## src/rtl/commit_pkg.sv

```systemverilog
// Shared widths and entry record for the retirement-to-difftest commit path.
package commit_pkg;

    localparam int unsigned PC_W     = 32;
    localparam int unsigned INST_W   = 32;
    localparam int unsigned CSR_ID_W = 12;

    typedef struct packed {
        logic [PC_W-1:0]     pc;
        logic [INST_W-1:0]   inst;
        logic                is_mmio;
        logic [CSR_ID_W-1:0] rcsr_id;
    } commit_entry_t;

    function automatic commit_entry_t make_entry(
        input logic [PC_W-1:0]     pc,
        input logic [INST_W-1:0]   inst,
        input logic                is_mmio,
        input logic [CSR_ID_W-1:0] rcsr_id
    );
        commit_entry_t e;
        e.pc      = pc;
        e.inst    = inst;
        e.is_mmio = is_mmio;
        e.rcsr_id = rcsr_id;
        return e;
    endfunction

endpackage

```

## src/rtl/commit_queue_if.sv

```systemverilog
// Writeback-side retirement slots, pause control and difftest-side commit outputs.
interface commit_queue_if;
    import commit_pkg::*;

    logic                in0_valid;
    logic [PC_W-1:0]     in0_pc;
    logic [INST_W-1:0]   in0_inst;
    logic                in0_is_mmio;
    logic [CSR_ID_W-1:0] in0_rcsr_id;
    logic                in1_valid;
    logic [PC_W-1:0]     in1_pc;
    logic [INST_W-1:0]   in1_inst;
    logic                in1_is_mmio;
    logic [CSR_ID_W-1:0] in1_rcsr_id;
    logic                in_ready;
    logic                pause;
    logic                out_valid;
    logic [PC_W-1:0]     out_pc;
    logic [INST_W-1:0]   out_inst;
    logic                out_is_mmio;
    logic [CSR_ID_W-1:0] out_rcsr_id;
    logic                empty;
    logic [63:0]         retired_cnt;

    modport master (
        output in0_valid, in0_pc, in0_inst, in0_is_mmio, in0_rcsr_id,
        output in1_valid, in1_pc, in1_inst, in1_is_mmio, in1_rcsr_id,
        output pause,
        input  in_ready, out_valid, out_pc, out_inst, out_is_mmio, out_rcsr_id,
        input  empty, retired_cnt
    );

    modport slave (
        input  in0_valid, in0_pc, in0_inst, in0_is_mmio, in0_rcsr_id,
        input  in1_valid, in1_pc, in1_inst, in1_is_mmio, in1_rcsr_id,
        input  pause,
        output in_ready, out_valid, out_pc, out_inst, out_is_mmio, out_rcsr_id,
        output empty, retired_cnt
    );

endinterface

```

## src/rtl/commit_queue.sv

```systemverilog
// Circular queue accepting up to two in-order retirements per cycle and
// draining one per cycle into the difftest commit hook.
module commit_queue
    import commit_pkg::*;
#(
    parameter int unsigned DEPTH = 8
) (
    input logic           clock,
    input logic           reset,
    commit_queue_if.slave bus
);

    localparam int unsigned     PTR_W     = $clog2(DEPTH);
    localparam logic [PTR_W:0]  READY_MAX = (PTR_W+1)'(DEPTH - 2);

    logic [PTR_W-1:0] wr_ptr, rd_ptr;
    logic [PTR_W:0]   count;
    commit_entry_t    mem [DEPTH];

    commit_entry_t in0_entry, in1_entry, wr0_entry, out_entry;
    logic          ready, push, pop, dual;
    logic [1:0]    push_n;
    logic          out_valid_q;
    logic [63:0]   retired_q;

    assign in0_entry = make_entry(bus.in0_pc, bus.in0_inst, bus.in0_is_mmio, bus.in0_rcsr_id);
    assign in1_entry = make_entry(bus.in1_pc, bus.in1_inst, bus.in1_is_mmio, bus.in1_rcsr_id);

    // Ready uses only the registered count; a pop in the same cycle earns no credit.
    always_comb begin
        ready     = (count <= READY_MAX);
        push      = ready & (bus.in0_valid | bus.in1_valid);
        dual      = bus.in0_valid & bus.in1_valid;
        push_n    = 2'd0;
        if (push) push_n = {1'b0, bus.in0_valid} + {1'b0, bus.in1_valid};
        wr0_entry = bus.in0_valid ? in0_entry : in1_entry;
        pop       = (count != '0) & ~bus.pause;
    end

    // Payload storage is not reset; occupancy is tracked by the pointers and count.
    always_ff @(posedge clock) begin
        if (push) begin
            mem[wr_ptr] <= wr0_entry;
            if (dual) mem[wr_ptr + PTR_W'(1)] <= in1_entry;
        end
    end

    always_ff @(posedge clock or posedge reset) begin
        if (reset) begin
            wr_ptr      <= '0;
            rd_ptr      <= '0;
            count       <= '0;
            out_entry   <= '0;
            out_valid_q <= 1'b0;
            retired_q   <= '0;
        end else begin
            wr_ptr      <= wr_ptr + PTR_W'(push_n);
            count       <= count + (PTR_W+1)'(push_n) - (PTR_W+1)'(pop);
            out_valid_q <= pop;
            if (pop) begin
                out_entry <= mem[rd_ptr];
                rd_ptr    <= rd_ptr + PTR_W'(1);
                retired_q <= retired_q + 64'd1;
            end
        end
    end

    assign bus.in_ready    = ready;
    assign bus.empty       = (count == '0);
    assign bus.out_valid   = out_valid_q;
    assign bus.out_pc      = out_entry.pc;
    assign bus.out_inst    = out_entry.inst;
    assign bus.out_is_mmio = out_entry.is_mmio;
    assign bus.out_rcsr_id = out_entry.rcsr_id;
    assign bus.retired_cnt = retired_q;

endmodule
```

## src/flat_wrapper.sv

```systemverilog
// flat-port wrapper written by rule: the top's interface ports become plain ports
module commit_queue_flat import commit_pkg::*;
#(
    parameter int unsigned DEPTH = 8
)
  (clock, reset, bus_in0_valid, bus_in0_pc, bus_in0_inst, bus_in0_is_mmio, bus_in0_rcsr_id, bus_in1_valid, bus_in1_pc, bus_in1_inst, bus_in1_is_mmio, bus_in1_rcsr_id, bus_pause, bus_in_ready, bus_out_valid, bus_out_pc, bus_out_inst, bus_out_is_mmio, bus_out_rcsr_id, bus_empty, bus_retired_cnt);
  commit_queue_if bus_i ();
  input logic clock;
  input logic reset;
  input wire logic [$bits(bus_i.in0_valid)-1:0] bus_in0_valid;
  input wire logic [$bits(bus_i.in0_pc)-1:0] bus_in0_pc;
  input wire logic [$bits(bus_i.in0_inst)-1:0] bus_in0_inst;
  input wire logic [$bits(bus_i.in0_is_mmio)-1:0] bus_in0_is_mmio;
  input wire logic [$bits(bus_i.in0_rcsr_id)-1:0] bus_in0_rcsr_id;
  input wire logic [$bits(bus_i.in1_valid)-1:0] bus_in1_valid;
  input wire logic [$bits(bus_i.in1_pc)-1:0] bus_in1_pc;
  input wire logic [$bits(bus_i.in1_inst)-1:0] bus_in1_inst;
  input wire logic [$bits(bus_i.in1_is_mmio)-1:0] bus_in1_is_mmio;
  input wire logic [$bits(bus_i.in1_rcsr_id)-1:0] bus_in1_rcsr_id;
  input wire logic [$bits(bus_i.pause)-1:0] bus_pause;
  output wire logic [$bits(bus_i.in_ready)-1:0] bus_in_ready;
  output wire logic [$bits(bus_i.out_valid)-1:0] bus_out_valid;
  output wire logic [$bits(bus_i.out_pc)-1:0] bus_out_pc;
  output wire logic [$bits(bus_i.out_inst)-1:0] bus_out_inst;
  output wire logic [$bits(bus_i.out_is_mmio)-1:0] bus_out_is_mmio;
  output wire logic [$bits(bus_i.out_rcsr_id)-1:0] bus_out_rcsr_id;
  output wire logic [$bits(bus_i.empty)-1:0] bus_empty;
  output wire logic [$bits(bus_i.retired_cnt)-1:0] bus_retired_cnt;
  assign bus_i.in0_valid = bus_in0_valid;
  assign bus_i.in0_pc = bus_in0_pc;
  assign bus_i.in0_inst = bus_in0_inst;
  assign bus_i.in0_is_mmio = bus_in0_is_mmio;
  assign bus_i.in0_rcsr_id = bus_in0_rcsr_id;
  assign bus_i.in1_valid = bus_in1_valid;
  assign bus_i.in1_pc = bus_in1_pc;
  assign bus_i.in1_inst = bus_in1_inst;
  assign bus_i.in1_is_mmio = bus_in1_is_mmio;
  assign bus_i.in1_rcsr_id = bus_in1_rcsr_id;
  assign bus_i.pause = bus_pause;
  assign bus_in_ready = bus_i.in_ready;
  assign bus_out_valid = bus_i.out_valid;
  assign bus_out_pc = bus_i.out_pc;
  assign bus_out_inst = bus_i.out_inst;
  assign bus_out_is_mmio = bus_i.out_is_mmio;
  assign bus_out_rcsr_id = bus_i.out_rcsr_id;
  assign bus_empty = bus_i.empty;
  assign bus_retired_cnt = bus_i.retired_cnt;
  commit_queue #(.DEPTH(DEPTH)) u_core (.clock(clock), .reset(reset), .bus(bus_i));
endmodule
```

## config.mk

```make
export PLATFORM = asap7
export DESIGN_NAME = commit_queue_flat
export DESIGN_NICKNAME = d
export VERILOG_FILES = /design/src/rtl/commit_pkg.sv /design/src/rtl/commit_queue_if.sv /design/src/rtl/commit_queue.sv /design/src/flat_wrapper.sv
export SDC_FILE = /design/constraint.sdc
export NUM_CORES = 1
export LEC_CHECK = 0
export ABC_CLOCK_PERIOD_IN_PS = 435
export CAP_MARGIN = 20
export CELL_PAD_IN_SITES_DETAIL_PLACEMENT = 1
export CELL_PAD_IN_SITES_GLOBAL_PLACEMENT = 1
export CORE_AREA = 2 2 37.6 37.8
export CORNER = TC
export CTS_BUF_LIST = BUFx4_ASAP7_75t_R BUFx8_ASAP7_75t_R BUFx16f_ASAP7_75t_R
export DETAILED_ROUTE_END_ITERATION = 10
export DIE_AREA = 0 0 39.6 39.8
export DONT_BUFFER_PORTS = 1
export PLACE_DENSITY_LB_ADDON = 0.25
export SLEW_MARGIN = 20
export SYNTH_ARGS = -nofsm -noshare
export SYNTH_HDL_FRONTEND = slang
export SYNTH_SLANG_ARGS = --single-unit
```

## constraint.sdc

```tcl
# times in ps, capacitances in fF
create_clock -name clock -period 435 [get_ports clock]
set_input_delay 43.5 -clock clock [delete_from_list [all_inputs] [get_ports clock]]
set_output_delay 43.5 -clock clock [all_outputs]
set_load 0.5 [all_outputs]
```

# Word level (Yosys, flattened, before mapping)
# Memories as Yosys holds them, arrays and structs flattened. A register that Yosys moved wholly into a read port is not among the register bits.
# Index checks and enable logic that the tools add are counted.
[totals] mem_bits_rw=616 latch_bits=0 inputBits=159 romBits=0 register_bits=75 word_cells=28 mem_count=1 out_inout_bits=144
[memory_table] name="u_core.mem" words=8 width=77 rd=1 rd_ports_with_merged_regs=1 write_ports=2 line="commit_queue.sv:18" rtl="commit_entry_t mem [DEPTH];"
[op_classes] n_reduce_logical=2 n_lt_le_gt_ge=1 muxes=7 div=0 eq_ne=0 shifts=0 add_sub_neg=7 n_mul=0 bitwise=5
[ops] cell="2-to-1 mux 77 bit" n=1
[ops] cell="adder 64 x 1 -> 64 bit (second input constant)" n=1
[ops] cell="adder 3 x 1 -> 3 bit (second input constant)" n=2
[ops] cell="2-to-1 mux 1 bit" n=5
[ops] cell="adder 4 x 2 -> 4 bit" n=1
[ops] cell="<= comparator 4 x 3 -> 1 bit (second input constant)" n=1
[ops] cell="zero test 4 bit" n=1
[ops] cell="nonzero test 4 bit" n=1
[ops] cell="subtractor 4 x 1 -> 4 bit" n=1
[ops] cell="adder 3 x 2 -> 3 bit" n=1
[ops] cell="bitwise AND 1 bit" n=3
[ops] cell="adder 1 x 1 -> 2 bit" n=1
[ops] cell="2-to-1 mux 2 bit" n=1
[ops] cell="inverter 1 bit" n=1
[ops] cell="OR 1 bit" n=1

# Logic depth before layout (Yosys ltp)
# Gate-level depths: netlist of the first run.
[depth] depth_word=5 mapped_depth=13 depth_no_buf=9

# Least setup slack after synthesis of the first run
# Ideal clock, no wire load.
[synth_path] kind="register to register" from="reg u_core.count[0]" to="mem u_core.mem[3][52] in the netlist's numbering" path_stages_with_launch=12 path_slack_ps=17.8 setup_ps=20.0 t_arrival_ps=397.2 t_required_ps=415.0 n_path_buf=2 period_less_slack_ps=417.2 path_cell_list="DFFASRHQNx1 -> OA31x2 -> OA21x2 -> AND3x1 -> FAx1 -> INVx1 -> AND2x2 -> BUFx2 -> BUFx2 -> OA21x2 -> OA21x2 -> AO21x1"
[synth_lines] item="start: declaration" line="commit_queue.sv:17" rtl="logic [PTR_W:0] count;"
[synth_lines] item="start signal: assignment" line="commit_queue.sv:58" rtl="count <= count + (PTR_W+1)'(push_n) - (PTR_W+1)'(pop);"
[synth_lines] item="end: declaration" line="commit_queue.sv:18"

==> results of run 1 <==
-- worst paths after layout --
kind                       cells after the start             from                          to
setup reg to reg                              10  u_core.count[3]           u_core.mem[7][66]
hold reg to reg                                1  u_core.count[3]             u_core.count[3]
max in group asynchronous                      5            reset       u_core.bus.out_pc[29]
hold / removal                                 4    bus_in1_valid            u_core.wr_ptr[1]
min in group asynchronous                      5            reset  u_core.bus.retired_cnt[39]
setup / recovery                              10  u_core.count[3]           u_core.mem[7][66]
-- timing repair --
action                                  in CTS  in global routing
hold buffers                               475                  0
setup buffers                                0                  4
endpoints found under the hold margin      701                  0
endpoints found under the setup margin       0                 29
-- sequential cells by signal, indices dropped and copies added, names as in the netlist --
name                    count
u_core.wr_ptr               3
u_core.count                4
u_core.bus.out_pc          32
u_core.rd_ptr               3
u_core.bus.out_valid        1
u_core.bus.retired_cnt     64
u_core.mem                616
u_core.bus.out_inst        32
u_core.bus.out_is_mmio      1
u_core.bus.out_rcsr_id     12
-- layout by cell type, fill, tap and decap left out, types with 30 or more instances in the layout --
master / synthesis / routed
BUFx6f: 3 / 48
OA21x2: 372 / 372
BUFx16f: 0 / 41
OA211x2: 316 / 316
BUFx3: 17 / 30
AO22x1: 77 / 77
OR3x1: 109 / 109
NOR2x1: 393 / 393
AO221x1: 385 / 385
AND2x2: 105 / 105
XNOR2x2: 49 / 49
BUFx2: 345 / 474
TIEHIx1: 1 / 152
NAND2x1: 316 / 316
DFFHQNx1: 616 / 616
DFFASRHQNx1: 152 / 152
AO21x1: 473 / 473
INVx1: 462 / 458
-- per-layer routing --
layer	track usage [%]	vias to the layer above
M1	-	15600
M2	30.7	25700
M3	26.9	3583
M4	3.40	309
M5	1.75	0
M6	0	0
M7	0	-
-- kinds of logic after synthesis --
logic type	synth area share (%)
adders and majority gates	0.0721
DFF	41.9
xor gates and xnor gates	1.63
buffers and inverters	8.50
other	0.00773
AOI/OAI and AO/OA	32.6
and+or+nand+nor	15.3
-- power breakdown --
group / internal (W) / leakage, nW / total [W] / switching, W
sequential: 0.00393 / 167 / 0.00453 / 0.000609
combinational: 0.00255 / 302 / 0.00472 / 0.00217
clock: 0.000788 / 26.1 / 0.00155 / 0.000764
-- metrics by stage --
step | hold slack, ps | setup WS [ps]
2_1_floorplan | 57.5 | 17.8
3_3_place_gp | 53.5 | 22.3
3_5_place_dp | 54.3 | 14.2
4_1_cts | 0.125 | 10.1
5_1_grt | 0.0824 | 6.54
6_report | 6.18 | 9.18
-- layout make-up --
class                      instances  area, µm²
clock buffer                      63       16.2
inverter                         462       20.4
fill                            8270        648
tap                              331       9.65
tie                              152       6.65
sequential                       768        237
timing repair buffer             562       46.2
clock inverter                    17       1.34
multi-input combinational       2679        281
-- worst register-to-register path, delay by kind of cell, from the launching register on --
kind,cells,stage delay (ps)
buf+inv,2,82
flops,1,71
fa+ha+maj,1,32
simple gates,2,47
compound gates,5,174
==> flow_metrics.py, run 1 <==
metrics = {
    "setup_path": {
        "timing.critical_path.cells": "OA31x2 -> OA21x2 -> AND3x1 -> FAx1 -> BUFx3 -> NOR2x1 -> BUFx3 -> OA21x2 -> OA21x2 -> AO21x1",
        "crit_type": "reg2reg",
        "critical_path.endpoint_type": "flip-flop",
        "worst-endpoint-required_ps": 520,
        "crit_path_most_repeated_cell": "OA21x2",
        "worst_path_arrival_ps": 510,
        "slowest_stage_cell_cp": "DFFASRHQNx1",
        "cpLargestDelayFamily": "compound AO/OA/AOI/OAI gates",
        "path_max_fanout": 28,
        "worst-path-buf-inv": 2,
        "cpPeakStageDelay_ps": 71,
        "ff2ff_setup_slack_ps": 9,
        "start_kind": "flip-flop",
    },
    "sta": {
        "worstMarginPinSlew_ps": 237,
        "setup_total_negative_slack_ps": 0,
        "finalHoldViolCount": 0,
        "final.setup_skew_ps": 12.5,
        "finalMaxSlewViolations": 0,
        "unrepaired_setup_endpoints_after_global_routing": "false",
        "finalCriticalPeriod_ps": 426,
        "worst_slew_slack_as_a_fraction_of_its_limit_pct": 26.0,
        "fmaxAchievable_mhz": 2350,
        "timing.final.crit_share_pct": 97.9,
        "setup_viol": 0,
    },
    "detailed_routing": {
        "wl_per_cell_um": 3.54,
        "detailedRoute.firstPassIterationCount": 5,
        "m3WireLength_mm": 8.59,
        "drcViolationCount": 0,
        "route.final.wire_length_mm": 17.8,
        "viasPerCell": 8.99,
        "wl_m2_mm": 6.48,
        "top_layer_used": "M5",
        "first_iter_violations": 1723,
        "route.vias.total": 45200,
        "antenna_violating_nets_post_route": 0,
        "m4_wire_length_mm": 2.36,
    },
    "synthesis": {
        "netlist_top_cells_area": "DFFHQNx1, DFFASRHQNx1, AO221x1",
        "synth_top_area_cell": "DFFHQNx1",
        "synth_seq_area_share_pct": 41.9,
        "synth_top_flop_cell": "DFFHQNx1",
        "synth.most_common_cell": "DFFHQNx1",
        "synth_top_cell_area_share_pct": 31.7,
        "synth_async_sr_flop_share_pct": 19.8,
        "yosys_warning_count": 1,
        "netlist_instances": 4282,
        "postSynthAreaPerCell_um2": 0.132,
        "post_synth_most_frequent_cells": "DFFHQNx1, AO21x1, INVx1, NOR2x1, AO221x1",
        "synth.ff_latch_count": 768,
        "post_synth_cell_types": 31,
        "post_synth_instance_area_um2": 566,
    },
    "cts": {
        "clock_tree.buffer_depth": 3,
        "clock_buffer_count_from_cts": 44,
        "clock_transition_at_the_register_clock_pins_on_the_worst_setup_and_hold_paths_after_cts_ps": 17,
        "cts_tree": "built",
        "clock_latency_at_the_later_pin_of_the_worst_skew_pair_ps": 105,
        "cts_max_level": 2,
        "cts_root_buffer": "BUFx8",
        "tritoncts_sink_count": 768,
    },
    "grt": {
        "grt_start_max_net_pins": 113,
        "grt.overflow.total": 0,
        "grt_usage_pct": 12.9,
        "grt_first_pass_wirelength_mm": 25.2,
        "grt_pass1_vias": 39500,
    },
    "floorplan": {
        "die_h_um": 39.8,
        "floorplan.core_area_mm2": 0.00127,
        "die_area_mm2": 0.00158,
        "rows": 132,
        "die_width_um": 39.6,
        "initial_standard_cell_utilization_of_the_core_pct": 44.7,
        "num_io_pins": 303,
    },
    "placement": {
        "routabilityCongestion": 0.563,
        "dpl.cell_count": 4475,
        "hpwl_mm": 9.35,
        "dpl_cell_area_um2": 566,
        "port-buffer-count": 0,
    },
    "pwr": {
        "power.static_leakage_nw": 495,
        "irDropWorstVdd_v": 0.00534,
        "finalPower_w": 0.0108,
        "p_per_area_mw_per_mm2": 17500,
    },
    "finish": {
        "layout-drive-gt1-share_pct": 32.0,
        "fin_cells": 5034,
        "final_core_util_pct": 48.8,
        "final_nets": 4830,
        "antenna_diode_count": 0,
        "area.growth.synth_to_final_pct": 9.24,
        "finalInstanceArea_um2": 618,
    },
    "outcome": {
        "outcome": "complete, no violations",
    },
    "min_path": {
        "worstHoldPathType": "in2reg",
    },
    "job": {
        "max_cap_violations": 0,
    },
}
Power figures use the tool's default switching activity.
==> run 2, diff against run 1 <==
Settings changed: ABC_CLOCK_PERIOD_IN_PS 435 to 500, MAX_ROUTING_LAYER from default to M5, SKIP_CTS_REPAIR_TIMING from default to 1.
Clock period 435 ps to 500 ps, I/O delays scaled along.
==> flow_metrics.py, run 2 (synthesis results as in run 1) <==
metrics = {
    "cts": {
        "clock_tree.buffer_depth": 3,
        "clock_buffer_count_from_cts": 45,
        "cts_root_buffer": "BUFx8",
        "cts_max_level": 2,
        "clock_latency_at_the_later_pin_of_the_worst_skew_pair_ps": 108,
        "cts_tree": "built",
        "tritoncts_sink_count": 768,
        "clock_transition_at_the_register_clock_pins_on_the_worst_setup_and_hold_paths_after_cts_ps": 18,
    },
    "sta": {
        "timing.final.crit_share_pct": 91.5,
        "finalMaxSlewViolations": 0,
        "fmaxAchievable_mhz": 2190,
        "final.setup_skew_ps": 13.2,
        "worst_slew_slack_as_a_fraction_of_its_limit_pct": 14.0,
        "setup_viol": 0,
        "setup_total_negative_slack_ps": 0,
        "unrepaired_setup_endpoints_after_global_routing": "false",
        "timing.final.ws_setup_ps": 42.6,
        "worstMarginPinSlew_ps": 275,
        "finalCriticalPeriod_ps": 457,
        "finalHoldViolCount": 0,
    },
    "detailed_routing": {
        "viasPerCell": 9.11,
        "antenna_violating_nets_post_route": 0,
        "route.vias.total": 44400,
        "detailedRoute.firstPassIterationCount": 5,
        "wl_per_cell_um": 3.63,
        "first_iter_violations": 1570,
        "route.final.wire_length_mm": 17.7,
        "drcViolationCount": 0,
    },
    "setup_path": {
        "worst-endpoint-required_ps": 587,
        "start_kind": "flip-flop",
        "worst_setup_path_startpoint": "u_core.count[0]",
        "worst_path_arrival_ps": 545,
        "crit_type": "reg2reg",
        "rr_startpoint": "u_core.count[0]",
        "ff2ff_path_depth": 10,
        "path_max_fanout": 41,
        "worstSetupEndpoint": "u_core.mem[3][76]",
        "critical_path.endpoint_type": "flip-flop",
        "ff2ff_setup_slack_ps": 43,
        "capturing_point_of_the_worst_reg2reg_path": "u_core.mem[3][76]",
    },
    "pwr": {
        "pwr-share-clk_pct": 15.0,
        "p_per_area_mw_per_mm2": 15400,
        "power.switching_fraction_pct": 32.8,
        "finalPower_w": 0.00936,
        "power.static_leakage_nw": 484,
        "power.share.sequential_pct": 42.2,
        "internal_power_w": 0.00629,
        "irDropWorstVdd_v": 0.00651,
        "p_sw_w": 0.00307,
        "pwr-share-comb_pct": 42.8,
    },
    "floorplan": {
        "die_area_mm2": 0.00158,
        "num_io_pins": 303,
        "die_h_um": 39.8,
        "floorplan.core_area_mm2": 0.00127,
        "die_width_um": 39.6,
        "initial_standard_cell_utilization_of_the_core_pct": 44.7,
        "rows": 132,
    },
    "finish": {
        "antenna_diode_count": 0,
        "finalInstanceArea_um2": 607,
        "final_cell_mix": "DFFHQNx1, AO21x1, INVx1",
        "layout_commonest_cell": "DFFHQNx1",
        "area.growth.synth_to_final_pct": 7.28,
        "fill_cells": 8064,
        "layout-drive-gt1-share_pct": 29.7,
        "final_nets": 4670,
        "largest-register": "u_core.mem",
        "flip_flop_count_of_the_largest_register_after_layout": 616,
    },
    "job": {
        "max_cap_violations": 0,
    },
    "placement": {
        "routabilityCongestion": 0.602,
        "hpwl_mm": 9.26,
        "place_worst_setup_slack_ps": 60.3,
        "dpl_cell_area_um2": 564,
        "port-buffer-count": 0,
    },
    "grt": {
        "grt.overflow.total": 0,
        "grt_usage_pct": 16.2,
        "grt_pass1_vias": 37100,
        "grt_start_max_net_pins": 158,
        "grt_first_pass_wirelength_mm": 24.2,
    },
    "outcome": {
        "outcome": "complete, no violations",
    },
    "min_path": {
        "worstHoldPathType": "in2reg",
    },
}
run 2: final cells by class:
type | instances | area (µm²) | share of cell area, %
Clock inverter | 19 | 1.68 | 0.276
Sequential cell | 768 | 237 | 39.1
Tap cell | 331 | 9.65 | 1.59
Tie cell | 152 | 6.65 | 1.10
Timing Repair Buffer | 401 | 34.1 | 5.62
Inverter | 462 | 20.4 | 3.35
Multi-Input combinational cell | 2679 | 281 | 46.2
Clock buffer | 65 | 16.9 | 2.79
run 2: per-stage QoR:
stage                     hold slack, ps  std cells  utilization, %
after floorplan                     60.8       4433               -
after global placement              64.4       4466            44.6
after detailed placement            64.7       4466            44.6
after CTS                          -55.9       4550            46.0
after global routing               0.524       4877            47.9
final                               4.94       4877            47.9
run 2: how the worst min path moves through the flow:
| stage | end | slack (ps) | cells after the start | startpoint |
|---|---|---|---|---|
| final | u_core.mem[6][62] | 5 | 3 | bus_in0_pc[17] |
| after global routing | u_core.mem[0][48] | 0.5 | 3 | bus_in1_pc[3] |
| after CTS | u_core.mem[1][66] | -56 | 1 | bus_in1_pc[21] |
| after detailed placement | u_core.count[3] | 65 | 1 | u_core.count[3] |
| after global placement | u_core.count[3] | 64 | 1 | u_core.count[3] |
| after floorplan | u_core.count[3] | 61 | 1 | u_core.count[3] |
run 2: layer usage:
metal | up-vias | track usage [%] | wire (µm)
M7 | - | - | 0
M6 | 0 | - | 0
M5 | 0 | 2.07 | 401
M4 | 342 | 3.89 | 2240
M3 | 3429 | 25.3 | 8460
M2 | 25300 | 29.3 | 6630
M1 | 15300 | - | -
run 2: power by group through the flow:
stage / clock (W) / combinational, W / sequential [W]
2_1_floorplan: 0 / 0.00339 / 0.00396
3_3_place_gp: 0 / 0.00374 / 0.00401
3_5_place_dp: 0 / 0.00377 / 0.00402
4_1_cts: 0.00140 / 0.00379 / 0.00396
5_1_grt: 0.00146 / 0.00419 / 0.00400
6_report: 0.00140 / 0.00401 / 0.00395
run 2: critical path, cell delays in order (launching register included):
cell and delay [ps]:
DFFASRHQNx1 80, OA31x2 54, OA21x2 38, AND3x1 34, FAx1 39, INVx1 25, AND2x2 29, BUFx6f 30
OA21x2 38, OA21x2 22, AO21x1 16
